==> config.mk <==
export PLATFORM = asap7
export DESIGN_NAME = io_sw_sampler
export DESIGN_NICKNAME = d
export VERILOG_FILES = /design/src/rtl/io_pkg.sv /design/src/rtl/sw_debounce_ch.sv /design/src/rtl/io_sw_sampler.sv
export SDC_FILE = /design/constraint.sdc
export NUM_CORES = 1
export LEC_CHECK = 0
export ABC_AREA = 1
export ABC_CLOCK_PERIOD_IN_PS = 380
export CORE_ASPECT_RATIO = 1.75
export CORE_UTILIZATION = 55
export CORNER = TC
export CTS_BUF_LIST = BUFx2_ASAP7_75t_R
export DETAILED_ROUTE_END_ITERATION = 10
export DONT_BUFFER_PORTS = 1
export PLACE_DENSITY_LB_ADDON = 0.1
export RECOVER_POWER = 100
export SLEW_MARGIN = 0
export SYNTH_ARGS = -nofsm -noshare
export SYNTH_HDL_FRONTEND = slang
export SYNTH_SLANG_ARGS = --single-unit
==> constraint.sdc <==
# times in ps, capacitances in fF
create_clock -name i_clk -period 380 [get_ports i_clk]
set_input_delay 95 -clock i_clk [delete_from_list [all_inputs] [get_ports i_clk]]
set_output_delay 95 -clock i_clk [all_outputs]
set_load 2 [all_outputs]
==> src/rtl/io_pkg.sv <==
// Shared types and default parameters for the switch sampler.
package io_pkg;

  // Per-channel debounce state
  typedef enum logic {
    STABLE   = 1'b0,
    SETTLING = 1'b1
  } sw_state_e;

  localparam int DEF_WIDTH        = 32;
  localparam int DEF_DEBOUNCE_CYC = 16;
  localparam int DEF_SYNC_STAGES  = 2;

endpackage

==> src/rtl/sw_debounce_ch.sv <==
// One switch channel: input synchroniser, debounce FSM with counter,
// debounced level and registered rise/fall pulses.
module sw_debounce_ch
  import io_pkg::*;
#(
  parameter int DEBOUNCE_CYC = DEF_DEBOUNCE_CYC,
  parameter int SYNC_STAGES  = DEF_SYNC_STAGES
) (
  input  logic i_clk,
  input  logic i_reset,
  input  logic sw_raw,
  output logic stable,
  output logic rise,
  output logic fall,
  output logic accept
);

  localparam int CW = $clog2(DEBOUNCE_CYC + 1);
  // The counter records how many consecutive differing samples have been
  // seen; the sample that makes it DEBOUNCE_CYC is the accepting one, so a
  // step lands on the output SYNC_STAGES+DEBOUNCE_CYC edges after capture.
  localparam logic [CW-1:0] LAST_CNT = CW'(DEBOUNCE_CYC - 1);

  logic [SYNC_STAGES-1:0] sync_reg;
  logic                   synced;
  logic                   differs;
  sw_state_e              state_reg;
  logic [CW-1:0]          cnt_reg;
  logic                   stable_reg;
  logic                   rise_reg;
  logic                   fall_reg;

  // Shift the raw level through the synchroniser chain
  always_ff @(posedge i_clk or negedge i_reset) begin
    if (!i_reset) sync_reg <= '0;
    else          sync_reg <= {sync_reg[SYNC_STAGES-2:0], sw_raw};
  end

  assign synced  = sync_reg[SYNC_STAGES-1];
  assign differs = (synced != stable_reg);
  // High in the cycle whose edge flips the debounced level
  assign accept  = (state_reg == SETTLING) && differs && (cnt_reg == LAST_CNT);

  // Debounce FSM: count a held new level, drop it on any glitch back
  always_ff @(posedge i_clk or negedge i_reset) begin
    if (!i_reset) begin
      state_reg  <= STABLE;
      cnt_reg    <= '0;
      stable_reg <= 1'b0;
      rise_reg   <= 1'b0;
      fall_reg   <= 1'b0;
    end else begin
      rise_reg <= 1'b0;
      fall_reg <= 1'b0;
      case (state_reg)
        STABLE: begin
          if (differs) begin
            state_reg <= SETTLING;
            cnt_reg   <= CW'(1);
          end
        end
        SETTLING: begin
          if (!differs) begin
            state_reg <= STABLE;
            cnt_reg   <= '0;
          end else if (accept) begin
            stable_reg <= ~stable_reg;
            rise_reg   <= ~stable_reg;
            fall_reg   <= stable_reg;
            cnt_reg    <= '0;
            state_reg  <= STABLE;
          end else begin
            cnt_reg <= cnt_reg + CW'(1);
          end
        end
        default: begin
          state_reg <= STABLE;
          cnt_reg   <= '0;
        end
      endcase
    end
  end

  assign stable = stable_reg;
  assign rise   = rise_reg;
  assign fall   = fall_reg;

endmodule

==> src/rtl/io_sw_sampler.sv <==
// Multi-channel debounced switch sampler with sticky change flags and a
// maskable interrupt request.
module io_sw_sampler
  import io_pkg::*;
#(
  parameter int WIDTH        = DEF_WIDTH,
  parameter int DEBOUNCE_CYC = DEF_DEBOUNCE_CYC,
  parameter int SYNC_STAGES  = DEF_SYNC_STAGES
) (
  input  logic             i_clk,
  input  logic             i_reset,
  input  logic [WIDTH-1:0] i_io_sw,
  input  logic             i_ack,
  input  logic [WIDTH-1:0] i_ack_mask,
  input  logic [WIDTH-1:0] i_irq_mask,
  output logic [WIDTH-1:0] o_sw_stable,
  output logic [WIDTH-1:0] o_sw_rise,
  output logic [WIDTH-1:0] o_sw_fall,
  output logic [WIDTH-1:0] o_change,
  output logic             o_irq
);

  logic [WIDTH-1:0] accept_vec;
  logic [WIDTH-1:0] clear_vec;
  logic [WIDTH-1:0] change_reg;

  generate
    for (genvar gi = 0; gi < WIDTH; gi++) begin : g_ch
      sw_debounce_ch #(
        .DEBOUNCE_CYC(DEBOUNCE_CYC),
        .SYNC_STAGES (SYNC_STAGES)
      ) u_ch (
        .i_clk  (i_clk),
        .i_reset(i_reset),
        .sw_raw (i_io_sw[gi]),
        .stable (o_sw_stable[gi]),
        .rise   (o_sw_rise[gi]),
        .fall   (o_sw_fall[gi]),
        .accept (accept_vec[gi])
      );
    end
  endgenerate

  assign clear_vec = i_ack ? i_ack_mask : '0;

  // Sticky change flags; a new acceptance beats a simultaneous clear
  always_ff @(posedge i_clk or negedge i_reset) begin
    if (!i_reset) change_reg <= '0;
    else          change_reg <= (change_reg & ~clear_vec) | accept_vec;
  end

  assign o_change = change_reg;
  assign o_irq    = |(change_reg & i_irq_mask);

endmodule

### Word level (Yosys, flattened, before mapping)

Index checks and enable logic that the tools add are counted.

* input port bits: 99
* memories kept: 0
* latch bits: 0
* output and inout bits: 129
* bits in read-only memories: 0
* memory bits (writable): 0
* register bits: 384
* word-level logic and storage cells: 935

* shift operators: 0
* mux-type cells: 449
* reduce and logical (&&, ||, !) cells: 97
* $add $sub $neg: 32
* $mul: 0
* bitwise logic cells: 68
* magnitude comparators: 0
* div/mod/pow operators: 0
* eq/ne operators: 96

Operator list (number)
* 5-bit two-way mux: 96
* 5-bit case mux with 2 select lines: 32
* 1-bit two-way mux: 288
* 5-bit by 1-bit adder with 5-bit output, second input constant: 32
* 5-bit by 4-bit == test with 1-bit output, second input constant: 32
* 3-bit AND reduction: 32
* 32-bit AND: 2
* 1-bit logical AND: 64
* 2-bit by 1-bit inequality test with 1-bit output, second input constant: 32
* 1-bit inverter: 64
* 1-bit case mux with 2 select lines: 32
* 32-bit two-way mux: 1
* 1-bit inequality test: 32
* 32-bit inverter: 1
* 32-bit OR: 1
* 32-bit OR reduction: 1

### Logic depth before layout (Yosys ltp)

Gate-level depths: netlist of the first run.

* depth after elaboration: 6
* gate-level depth with buffers: 7
* depth with buffers taken out: 7

### Cells and area by module

Synthesis of the first run repeated with hierarchy kept, for this count alone.

* cell total of the unflattened synthesis: 1860
* area, all modules: 285.608 sq um

By module, submodules not included
* sw_debounce_ch (g_ch[10].u_ch ...): instances 31, sequential area each 4.170 sq um, cells each 52, area each 8.106 sq um
* io_sw_sampler: instances 1, sequential area each 12.131 sq um, cells each 196, area each 25.880 sq um
* sw_debounce_ch (g_ch[0].u_ch): instances 1, sequential area each 4.170 sq um, cells each 52, area each 8.427 sq um

### Least setup slack after synthesis of the first run

No wires, ideal clock.

* path type: input-to-output
* start point: in i_irq_mask[14]
* end point: out o_irq
* arrival time: 176.8 ps
* stages on the path: 6
* path slack: 108.2 ps
* cell sequence: NAND2x1 -> NAND2x1 -> NOR2x1 -> NAND2x1 -> NOR2x1 -> NAND2x1

* word-level cells in the longest chain between the ends: 2

RTL lines
* start: declaration: line io_sw_sampler.sv:15 `input logic [WIDTH-1:0] i_irq_mask,`
* 32-bit AND: line io_sw_sampler.sv:53 `assign o_irq = |(change_reg & i_irq_mask);`
* 32-bit OR reduction: line io_sw_sampler.sv:53
* end: declaration: line io_sw_sampler.sv:20 `output logic o_irq`

No other way between the ends.

### Worst setup path after layout of the first run

* start point: reg change_reg[13], in the netlist o_change[13]
* end point: out o_irq

* word-level cells in the longest chain between the ends: 2

RTL lines
* start: declaration: line io_sw_sampler.sv:25 `logic [WIDTH-1:0] change_reg;`
* start signal: assignment: line io_sw_sampler.sv:49 `else change_reg <= (change_reg & ~clear_vec) | accept_vec;`
* 32-bit AND: line io_sw_sampler.sv:53
* 32-bit OR reduction: line io_sw_sampler.sv:53

No other way between the ends.

==> reports/qor.yml, run 1 <==
power:
  peakVddDrop_mv: 2.702
  switchingPower_w: 0.0006174
  power.share.sequential_pct: 48.3
  power_frac_comb_pct: 14.9
  pwr_density_cell_nw_per_um2: 5984
  sw_frac_of_total_pct: 34.17
  p_int_w: 0.001189
  power.leakage_nw: 181.5
  power_frac_clock_pct: 36.8
critical_path:
  worst_path_max_delay_cell: "DFFASRHQNx1"
  arrival_ps: 311
  slowest_delay_ps: 71
  crit_chain: "INVx2, NAND2x1, NAND2x1, NOR2x1, NAND2x1, NOR2x1, NAND2x1"
  rrSetupSlack_ps: 128
  crit_family: "simple AND/OR/NAND/NOR gates"
  cp.required_ps: 285
  cpMostUsedCell: "NAND2x1"
  reg2reg_to: "g_ch[8].u_ch.state_reg$_DFF_PN0_"
  r2r-start: "g_ch[8].u_ch.cnt_reg[0]$_DFFE_PN0P_"
  crit_type: "reg2out"
  start_kind: "register"
  path_buf_inv: 1
  reg2reg_depth: 5
  crit_path_end_kind: "primary output"
  critPathMaxFanout: 2
cells_and_area:
  fin_util_pct: 63.05
  drive_gt1_share_pct: 24.08
  largest_reg_flops: 160
  syn2layout_area_growth_pct: 13.18
  num_antenna_cells: 0
  fin_nets: 2355
logic_synthesis:
  yosysWarnings: 1
  ys_types: 31
  syn_area_um2: 266.8
  netlist_instances: 1734
  syn_avg_cell_area_um2: 0.1539
  synth_area_leaders: "DFFASRHQNx1 (55%), INVx1 (6.0%), NOR2x1 (5.2%), NAND2x1 (4.7%), AOI21x1 (3.5%)"
  synth_seq_area_share_pct: 54.56
  synth_top_area_cell: "DFFASRHQNx1"
  netlist.area_leader.share_pct: 54.56
  ys_seq_elements: 384
placed_design:
  globalplace.congestion: 0.5547
  place_hpwl_um: 3030
  portBuffers: 0
route:
  dr.first_iter.drc_count: 341
  drc: 0
  routedWlPerCell_um: 1.698
  antenna_left: 0
  routed_wl_um: 4270
  vias: 15270
  vias_per_cell: 6.070
  first_pass_iters: 4
job:
  maxCapViolations: 2
sta:
  slew_viol_final: 273
  rsz0062_at_grt: "true"
  worst_slew_margin_rel_pct: -112.4
  finClkSkew_ps: 11.82
  finalHoldViolCount: 0
  timing.fmax_mhz: 2466
  post-route-min-period_ps: 405.5
  setup_slack_ps: -25.50
  fin_hold_ws_ps: 16.41
  fin_crit_sh_pct: 106.7
  tightestPinTransition_ps: 679.7
  final-setup-viol-count: 1
global_route:
  grt_pass1_vias: 14750
  grt_max_degree: 168
  grt_overflow: 0
  grt.total_usage_pct: 8.885
  grt_pass1_wl_um: 6952
clock_tree:
  h-tree-depth: 2
  clk_pin_slew_worst_paths_ps: 27
  cts_root_buf: "BUFx2"
  clk_latency_ps: 108
  cts_buffer_depth: 3
  cts_buffers: 60
  cts.sinks: 384
  cts_tree: "done"
floorplanning:
  ioPinCount: 228
  coreArea_um2: 478.9
  die_h_um: 31.13
  initial_core_util_pct: 55.70
  die_x_um: 18.65
  row_count: 107
  dieArea_um2: 580.6
hold_path:
  hp-class: "in2reg"
  min_to: "o_change[0]$_DFF_PN0_"
  hold_depth: 3
  min-delay-start: "i_ack_mask[0]"
status:
  outcome: "finished, violations left"
  violations: "max-capacitance violations, max-slew violations, negative setup slack"
-- repair_timing --
item,CTS,global route
hold buffers,151,17
endpoints found under the setup margin,1,1
pin swaps,5,1
setup buffers,6,0
endpoints found under the hold margin,126,19
-- cell families (layout without fill, tap and decap cells) --
family | count (synthesis) | in the layout | share of synthesized area (%)
XOR/XNOR | 87 | 87 | 5.296
buffers and inverters | 478 | 662 | 9.028
flip-flops | 384 | 384 | 54.56
other | 1 | 384 | 0.01640
AO/OA/AOI/OAI | 286 | 286 | 12.12
AND/OR/NAND/NOR | 498 | 498 | 18.97
-- placed cells by master (no fill, tap or decap), types with 22 or more instances in the layout --
master	instances
DFFASRHQNx1	384
AO22x1	39
XOR2x2	56
INVx2	22
NOR2x1	179
NAND3x1	31
AND2x2	90
OAI21x1	25
NAND2x1	141
BUFx2	264
TIEHIx1	384
INVx1	368
OA21x2	59
AOI21x1	80
AO21x1	54
-- cell usage after synthesis, drive strengths merged --
cell type and count:
DFFASRHQN 384, INV 378, NOR2 191, NAND2 143, AND2 104, BUF 100
AOI21 80, OA21 59, XOR2 58, AO21 54, AO22 39, NAND3 31
XNOR2 29, OAI21 25, OAI22 16, NOR3 14, AOI22 13, AND3 8
AND4 4, OR3 3, TIEHI 1
-- how the worst max path moves through the flow --
stage / startpoint / to / slack [ps] / cells past startpoint
floorplan: i_irq_mask[14] / o_irq / 108 / 6
global placement: i_irq_mask[11] / o_irq / 73 / 6
detailed placement: i_irq_mask[15] / o_irq / 73 / 6
CTS: o_change[8]$_DFF_PN0_ / o_irq / -33 / 7
global route: o_change[8]$_DFF_PN0_ / o_irq / -51 / 7
finish: o_change[13]$_DFF_PN0_ / o_irq / -25 / 7
-- worst min-delay path, cell delays in order --
cell and delay, ps:
BUFx2 15, AOI21x1 10, AO21x1 21
-- metal layers --
layer / track usage [%] / part of all wire [%] / up-vias / wire (µm)
M7: 0 / 0 / - / 0
M6: 0 / 0 / 0 / 0
M5: 2.174 / 3.3 / 0 / 139
M4: 3.375 / 11 / 135 / 468
M3: 18.77 / 51 / 699 / 2166
M2: 19.33 / 35 / 8613 / 1496
M1: - / - / 5819 / -
-- cell type report --
type | instances | area, µm²
clock buffers | 94 | 6.853
clock inverters | 13 | 0.7727
fillers | 2499 | 177.0
inverters | 378 | 16.68
multi-input cells | 871 | 96.04
flip-flops and latches | 384 | 145.6
well taps | 214 | 6.240
tie cells | 384 | 16.80
repair buffers | 177 | 13.01
-- stage by stage --
step	power (W)	cell area, µm²	setup WS (ps)	cells	setup TNS [ps]
after floorplan	0.001103	283.5	108.2	2117	0
final	0.001807	302.0	-25.50	2515	-25.50
after CTS	0.001826	302.9	-33.19	2497	-33.19
after detailed placement	0.001140	283.4	72.59	2233	0
after global placement	0.001136	283.4	73.14	2233	0
after global routing	0.001886	302.0	-50.74	2515	-50.74
-- power by group through the flow --
| stage | Combinational, W | Sequential, W | Clock (W) |
|---|---|---|---|
| finish | 0.000269 | 0.000873 | 0.000665 |
| global route | 0.000286 | 0.000877 | 0.000723 |
| CTS | 0.000269 | 0.000876 | 0.000680 |
| detailed placement | 0.000239 | 0.000901 | 0 |
| global placement | 0.000236 | 0.000900 | 0 |
| floorplan | 0.000208 | 0.000895 | 0 |
No activity file was read; power rests on OpenSTA's default activity.
==> run 2, diff against run 1 <==
Settings changed: ABC_AREA 1 to not set, CORE_MARGIN set to 2.5, GPL_TIMING_DRIVEN set to 0.
==> reports/qor.yml, run 2 <==
status:
  outcome: "finished, violations left"
  violations: "max-slew violations, negative setup slack"
cells_and_area:
  fin_util_pct: 65.37
  syn2layout_area_growth_pct: 16.87
  largest_reg_flops: 160
  final_cell_mix: "DFFASRHQNx1 (384), TIEHIx1 (384), BUFx2 (367), INVx1 (306), AO21x1 (122)"
  drive_gt1_share_pct: 27.94
  design_area_um2: 296.4
  num_antenna_cells: 0
  fin_nets: 2375
power:
  power.share.sequential_pct: 48.3
  totalPowerFinal_w: 0.002203
  switchingPower_w: 0.0007740
  pwr_density_cell_nw_per_um2: 7433
  power_frac_clock_pct: 29.9
  power.leakage_nw: 189.6
  power_frac_comb_pct: 21.8
  sw_frac_of_total_pct: 35.14
  p_int_w: 0.001429
  peakVddDrop_mv: 3.907
logic_synthesis:
  netlist_instances: 1661
  yosys-top-cells-count: "DFFASRHQNx1 (384), INVx1 (303), AO21x1 (122), OA21x2 (117), NOR2x1 (112)"
  synth_most_common_cell: "DFFASRHQNx1"
  yosysWarnings: 1
  ys_async_sr_fraction_pct: 100.0
  synth_area_leaders: "DFFASRHQNx1 (57%), INVx1 (5.2%), OA21x2 (4.7%), AO21x1 (4.2%), NOR2x1 (3.9%)"
  syn_area_um2: 253.6
  synth_ff_type: "DFFASRHQNx1"
  syn_avg_cell_area_um2: 0.1527
  ys_types: 29
  netlist.area_leader.share_pct: 57.40
  synth_seq_area_share_pct: 57.40
  ys_seq_elements: 384
  synth_top_area_cell: "DFFASRHQNx1"
sta:
  tightestPinTransition_ps: 398.0
  fin_crit_sh_pct: 119.0
  finClkSkew_ps: 12.08
  final-setup-viol-count: 76
  setup_slack_ps: -72.08
  rsz0062_at_grt: "true"
  worst_slew_margin_rel_pct: -24.37
  timing.fmax_mhz: 2212
  slew_viol_final: 241
  post-route-min-period_ps: 452.1
  finalHoldViolCount: 0
critical_path:
  cpMostUsedCell: "OR4x1"
  crit_type: "reg2out"
  crit_path_end_kind: "primary output"
  critPathMaxFanout: 2
  start_kind: "register"
  cp.required_ps: 285
  crit_chain: "INVx2, AO22x2, AO221x1, OR4x1, OR4x1"
  worst_path_max_delay_cell: "DFFASRHQNx1"
  crit_family: "simple AND/OR/NAND/NOR gates"
  slowest_delay_ps: 66
  arrival_ps: 357
  path_buf_inv: 1
floorplanning:
  die_h_um: 33.40
  coreArea_um2: 453.4
  row_count: 104
  ioPinCount: 228
  initial_core_util_pct: 55.93
  dieArea_um2: 709.2
  die_x_um: 21.23
job:
  maxCapViolations: 0
placed_design:
  place_area_um2: 276.4
  globalplace.congestion: 0.5416
  portBuffers: 0
  place_hpwl_um: 3448
global_route:
  grt_max_degree: 205
  grt.total_usage_pct: 7.962
  grt_pass1_wl_um: 7584
  grt_pass1_vias: 15110
  grt_overflow: 0
route:
  drc: 0
  vias: 16010
  routedWlPerCell_um: 1.911
  vias_per_cell: 6.337
  routed_wl_um: 4829
  wl_m2_um: 1615
  first_pass_iters: 4
  dr_wl_m3_um: 2483
  dr.first_iter.drc_count: 369
  wl_m4_um: 544
  antenna_left: 0
clock_tree:
  cts_tree: "done"
  cts_root_buf: "BUFx2"
  cts_buffer_depth: 3
  cts.sinks: 384
  postCtsSetupRepairBufs: 0
  cts_buffers: 60
  clk_pin_slew_worst_paths_ps: 26
  clk_latency_ps: 107
  h-tree-depth: 2
hold_path:
  hp-class: "in2reg"
==> run 2: metal layers <==
metal	up-vias	global-route usage (%)
M7	-	0
M5	2	2.220
M1	6053	-
M2	8950	16.44
M6	0	0
M3	854	16.92
M4	155	3.234
==> run 2: per-stage QoR <==
| step | TNS [ps] | setup WS (ps) | instances | hold slack (ps) |
|---|---|---|---|---|
| final | -2132 | -72.08 | 2527 | 16.54 |
| after global routing | -2162 | -92.75 | 2527 | 0.4604 |
| after CTS | -79.78 | -79.78 | 2499 | 0.2879 |
| after detailed placement | 0 | 28.21 | 2252 | 47.17 |
| after global placement | 0 | 28.49 | 2252 | 46.66 |
| after floorplan | 0 | 56.08 | 2044 | 46.63 |
==> run 2: what timing repair did <==
action,in CTS,in global routing
endpoints found under the setup margin,1,1
pin swaps,2,0
endpoints found under the hold margin,268,85
hold buffers,142,24
==> run 2: final cells by class <==
cell class                 count  area (µm²)
sequential                   384       145.6
clock buffer                  94       6.853
buffer                       106       7.727
clock inverter                11      0.6415
tie                          384       16.80
timing repair buffer         170       12.82
multi-input combinational    856       86.04
fill                        2340       157.0
tap                          208       6.065
inverter                     314       13.87
==> run 2: final timing paths <==
check / from / endpoint / slack, ps / depth (start not counted)
worst max-delay path: o_change[28]$_DFF_PN0_ / o_irq / -72 / 5
worst min-delay path: i_ack_mask[3] / o_change[3]$_DFF_PN0_ / 17 / 3
worst max register to register: g_ch[30].u_ch.stable$_DFFE_PN0P_ / o_change[30]$_DFF_PN0_ / 91 / 5
worst min register to register: g_ch[3].u_ch.sync_reg[0]$_DFF_PN0_ / g_ch[3].u_ch.sync_reg[1]$_DFF_PN0_ / 40 / 1
max in group asynchronous: i_reset / g_ch[27].u_ch.sync_reg[0]$_DFF_PN0_ / -40 / 5
min in group asynchronous: i_reset / g_ch[0].u_ch.sync_reg[0]$_DFF_PN0_ / 51 / 4
==> run 2: cell families (layout without fill, tap and decap cells) <==
family,Yosys count,count (layout),share of synthesized area (%)
DFF,384,384,57.40
xor gates and xnor gates,56,56,3.645
and+or+nand+nor,422,422,14.82
AOI/OAI and AO/OA,378,378,15.55
buffers and inverters,420,695,8.561
other,1,384,0.01725
==> run 2: tightest hold or removal path: stages <==
cell and delay (ps):
BUFx2 14, AO21x1 20, OAI21x1 8
==> run 2: power by group through the flow <==
stage	clock (W)	combinational, W	sequential (W)
final	0.000658	0.000480	0.00106
after global routing	0.000713	0.000507	0.00107
after CTS	0.000669	0.000477	0.00107
after detailed placement	0	0.000428	0.00109
after global placement	0	0.000421	0.00109
after floorplan	0	0.000398	0.00107
==> run 3, diff against run 2 <==
Settings changed: CTS_BUF_LIST BUFx2_ASAP7_75t_R to BUFx8_ASAP7_75t_R, RECOVER_POWER 100 to 25, TNS_END_PERCENT set to 100.
==> reports/qor.yml, run 3 (synthesized netlist as in run 2, its figures left out) <==
cells_and_area:
  seq_area_um2: 145.6
  final_cell_mix: "DFFASRHQNx1 (384), TIEHIx1 (384), INVx1 (318), BUFx2 (143), AO21x1 (122)"
  num_antenna_cells: 0
  fillers: 2349
  largest_reg_flops: 160
  fin_nets: 2226
  multi_input_area_um2: 86.30
  syn2layout_area_growth_pct: 14.03
  drive_gt1_share_pct: 22.59
power:
  p_int_w: 0.001619
  power_frac_clock_pct: 35.4
  power_frac_comb_pct: 19.4
  power.leakage_nw: 186.5
  pwr_density_cell_nw_per_um2: 8207
  sw_frac_of_total_pct: 31.77
  power.share.sequential_pct: 45.2
  peakVddDrop_mv: 4.659
  switchingPower_w: 0.0007541
clock_tree:
  cts_tree: "done"
  cts_root_buf: "BUFx8"
  cts_buffer_depth: 3
  h-tree-depth: 2
  clk_latency_ps: 85
  postCtsSetupRepairBufs: 0
  clk_pin_slew_worst_paths_ps: 16
  cts.sinks: 384
  cts_buffers: 42
floorplanning:
  die_x_um: 21.23
  dieArea_um2: 709.2
  coreArea_um2: 453.4
  initial_core_util_pct: 55.93
  ioPinCount: 228
  die_h_um: 33.40
  row_count: 104
critical_path:
  start_kind: "register"
  crit_path_end_kind: "primary output"
  crit_type: "reg2out"
  arrival_ps: 325
  critPathMaxFanout: 2
  cp.required_ps: 285
  reg2reg_depth: 4
placed_design:
  portBuffers: 0
  place_hpwl_um: 3448
  globalplace.congestion: 0.5416
  dp_slack_ps: 28.21
job:
  maxCapViolations: 1
hold_path:
  hp-class: "in2reg"
  hold_depth: 1
route:
  antenna_left: 0
  wl_m2_um: 1596
  dr_wl_m3_um: 2300
  routed_wl_um: 4642
  first_pass_iters: 4
  wl_m4_um: 547
  drc: 0
  dr.first_iter.drc_count: 437
  routedWlPerCell_um: 1.968
  vias_per_cell: 6.430
  vias: 15170
sta:
  final-setup-viol-count: 1
  fin_hold_ws_ps: 10.78
  rsz0062_at_grt: "true"
  fin_crit_sh_pct: 110.5
  finClkSkew_ps: 6.386
  timing.fmax_mhz: 2381
  finalSetupTns_ps: -40.06
  worst_slew_margin_rel_pct: -85.74
  finalHoldViolCount: 0
  tightestPinTransition_ps: 594.4
  slew_viol_final: 123
  setup_slack_ps: -40.06
  post-route-min-period_ps: 420.1
global_route:
  grt_max_degree: 385
  grt.total_usage_pct: 7.666
  grt_pass1_vias: 14330
  grt_pass1_wl_um: 7267
  grt_overflow: 0
status:
  outcome: "finished, violations left"
  violations: "max-capacitance violations, max-slew violations, negative setup slack"
==> run 3: layout make-up <==
type	count	share of cell area, %
clock inverter	19	0.3328
multi-input combinational	856	29.84
clock buffer	49	2.965
buffer	106	2.697
inverter	314	4.810
sequential	384	50.34
timing repair buffer	39	1.109
tie	384	5.808
tap	208	2.097
==> run 3: metal layers <==
| metal | vias to the layer above | track usage [%] |
|---|---|---|
| M7 | - | 0 |
| M6 | 0 | 0 |
| M5 | 4 | 2.292 |
| M4 | 152 | 3.224 |
| M3 | 833 | 15.80 |
| M2 | 8444 | 16.19 |
| M1 | 5735 | - |
==> run 3: worst paths after layout <==
check,start,endpoint,slack (ps)
max in group asynchronous,i_reset,g_ch[28].u_ch.state_reg$_DFF_PN0_,7
min in group asynchronous,i_reset,o_change[26]$_DFF_PN0_,12
hold reg to reg,g_ch[3].u_ch.sync_reg[0]$_DFF_PN0_,g_ch[3].u_ch.sync_reg[1]$_DFF_PN0_,44
hold / removal,i_io_sw[4],g_ch[4].u_ch.sync_reg[0]$_DFF_PN0_,11
setup reg to reg,g_ch[31].u_ch.stable$_DFFE_PN0P_,o_change[31]$_DFF_PN0_,120
setup / recovery,o_change[4]$_DFF_PN0_,o_irq,-40
==> run 3: critical path: stages, from the launching register on <==
cell	delay, ps
DFFASRHQNx1	67
INVx2	17
AO22x2	30
AO221x1	41
OR4x1	38
OR4x1	45
==> run 3: power by group through the flow <==
stage | clock (W) | combinational, W | sequential [W]
final | 0.000841 | 0.000460 | 0.00107
after global routing | 0.000895 | 0.000487 | 0.00108
after CTS | 0.000856 | 0.000436 | 0.00107
after detailed placement | 0 | 0.000428 | 0.00109
after global placement | 0 | 0.000421 | 0.00109
after floorplan | 0 | 0.000398 | 0.00107
==> run 3: repair_timing <==
item | in CTS | in global routing
setup endpoints to repair | 1 | 1
hold endpoints to repair | 33 | 24
gates resized for setup | 2 | 0
pin swaps | 2 | 0
hold buffers | 33 | 4
cloned | 0 | 0
==> run 3: per-stage QoR <==
stage	std cells	total power, W	utilization (%)	cell area (µm²)
4_1_cts	2353	0.002365	63.61	288.4
2_1_floorplan	2044	0.001472	-	270.3
3_5_place_dp	2252	0.001519	60.97	276.4
5_1_grt	2359	0.002462	63.78	289.2
3_3_place_gp	2252	0.001507	60.97	276.4
6_report	2359	0.002373	63.78	289.2
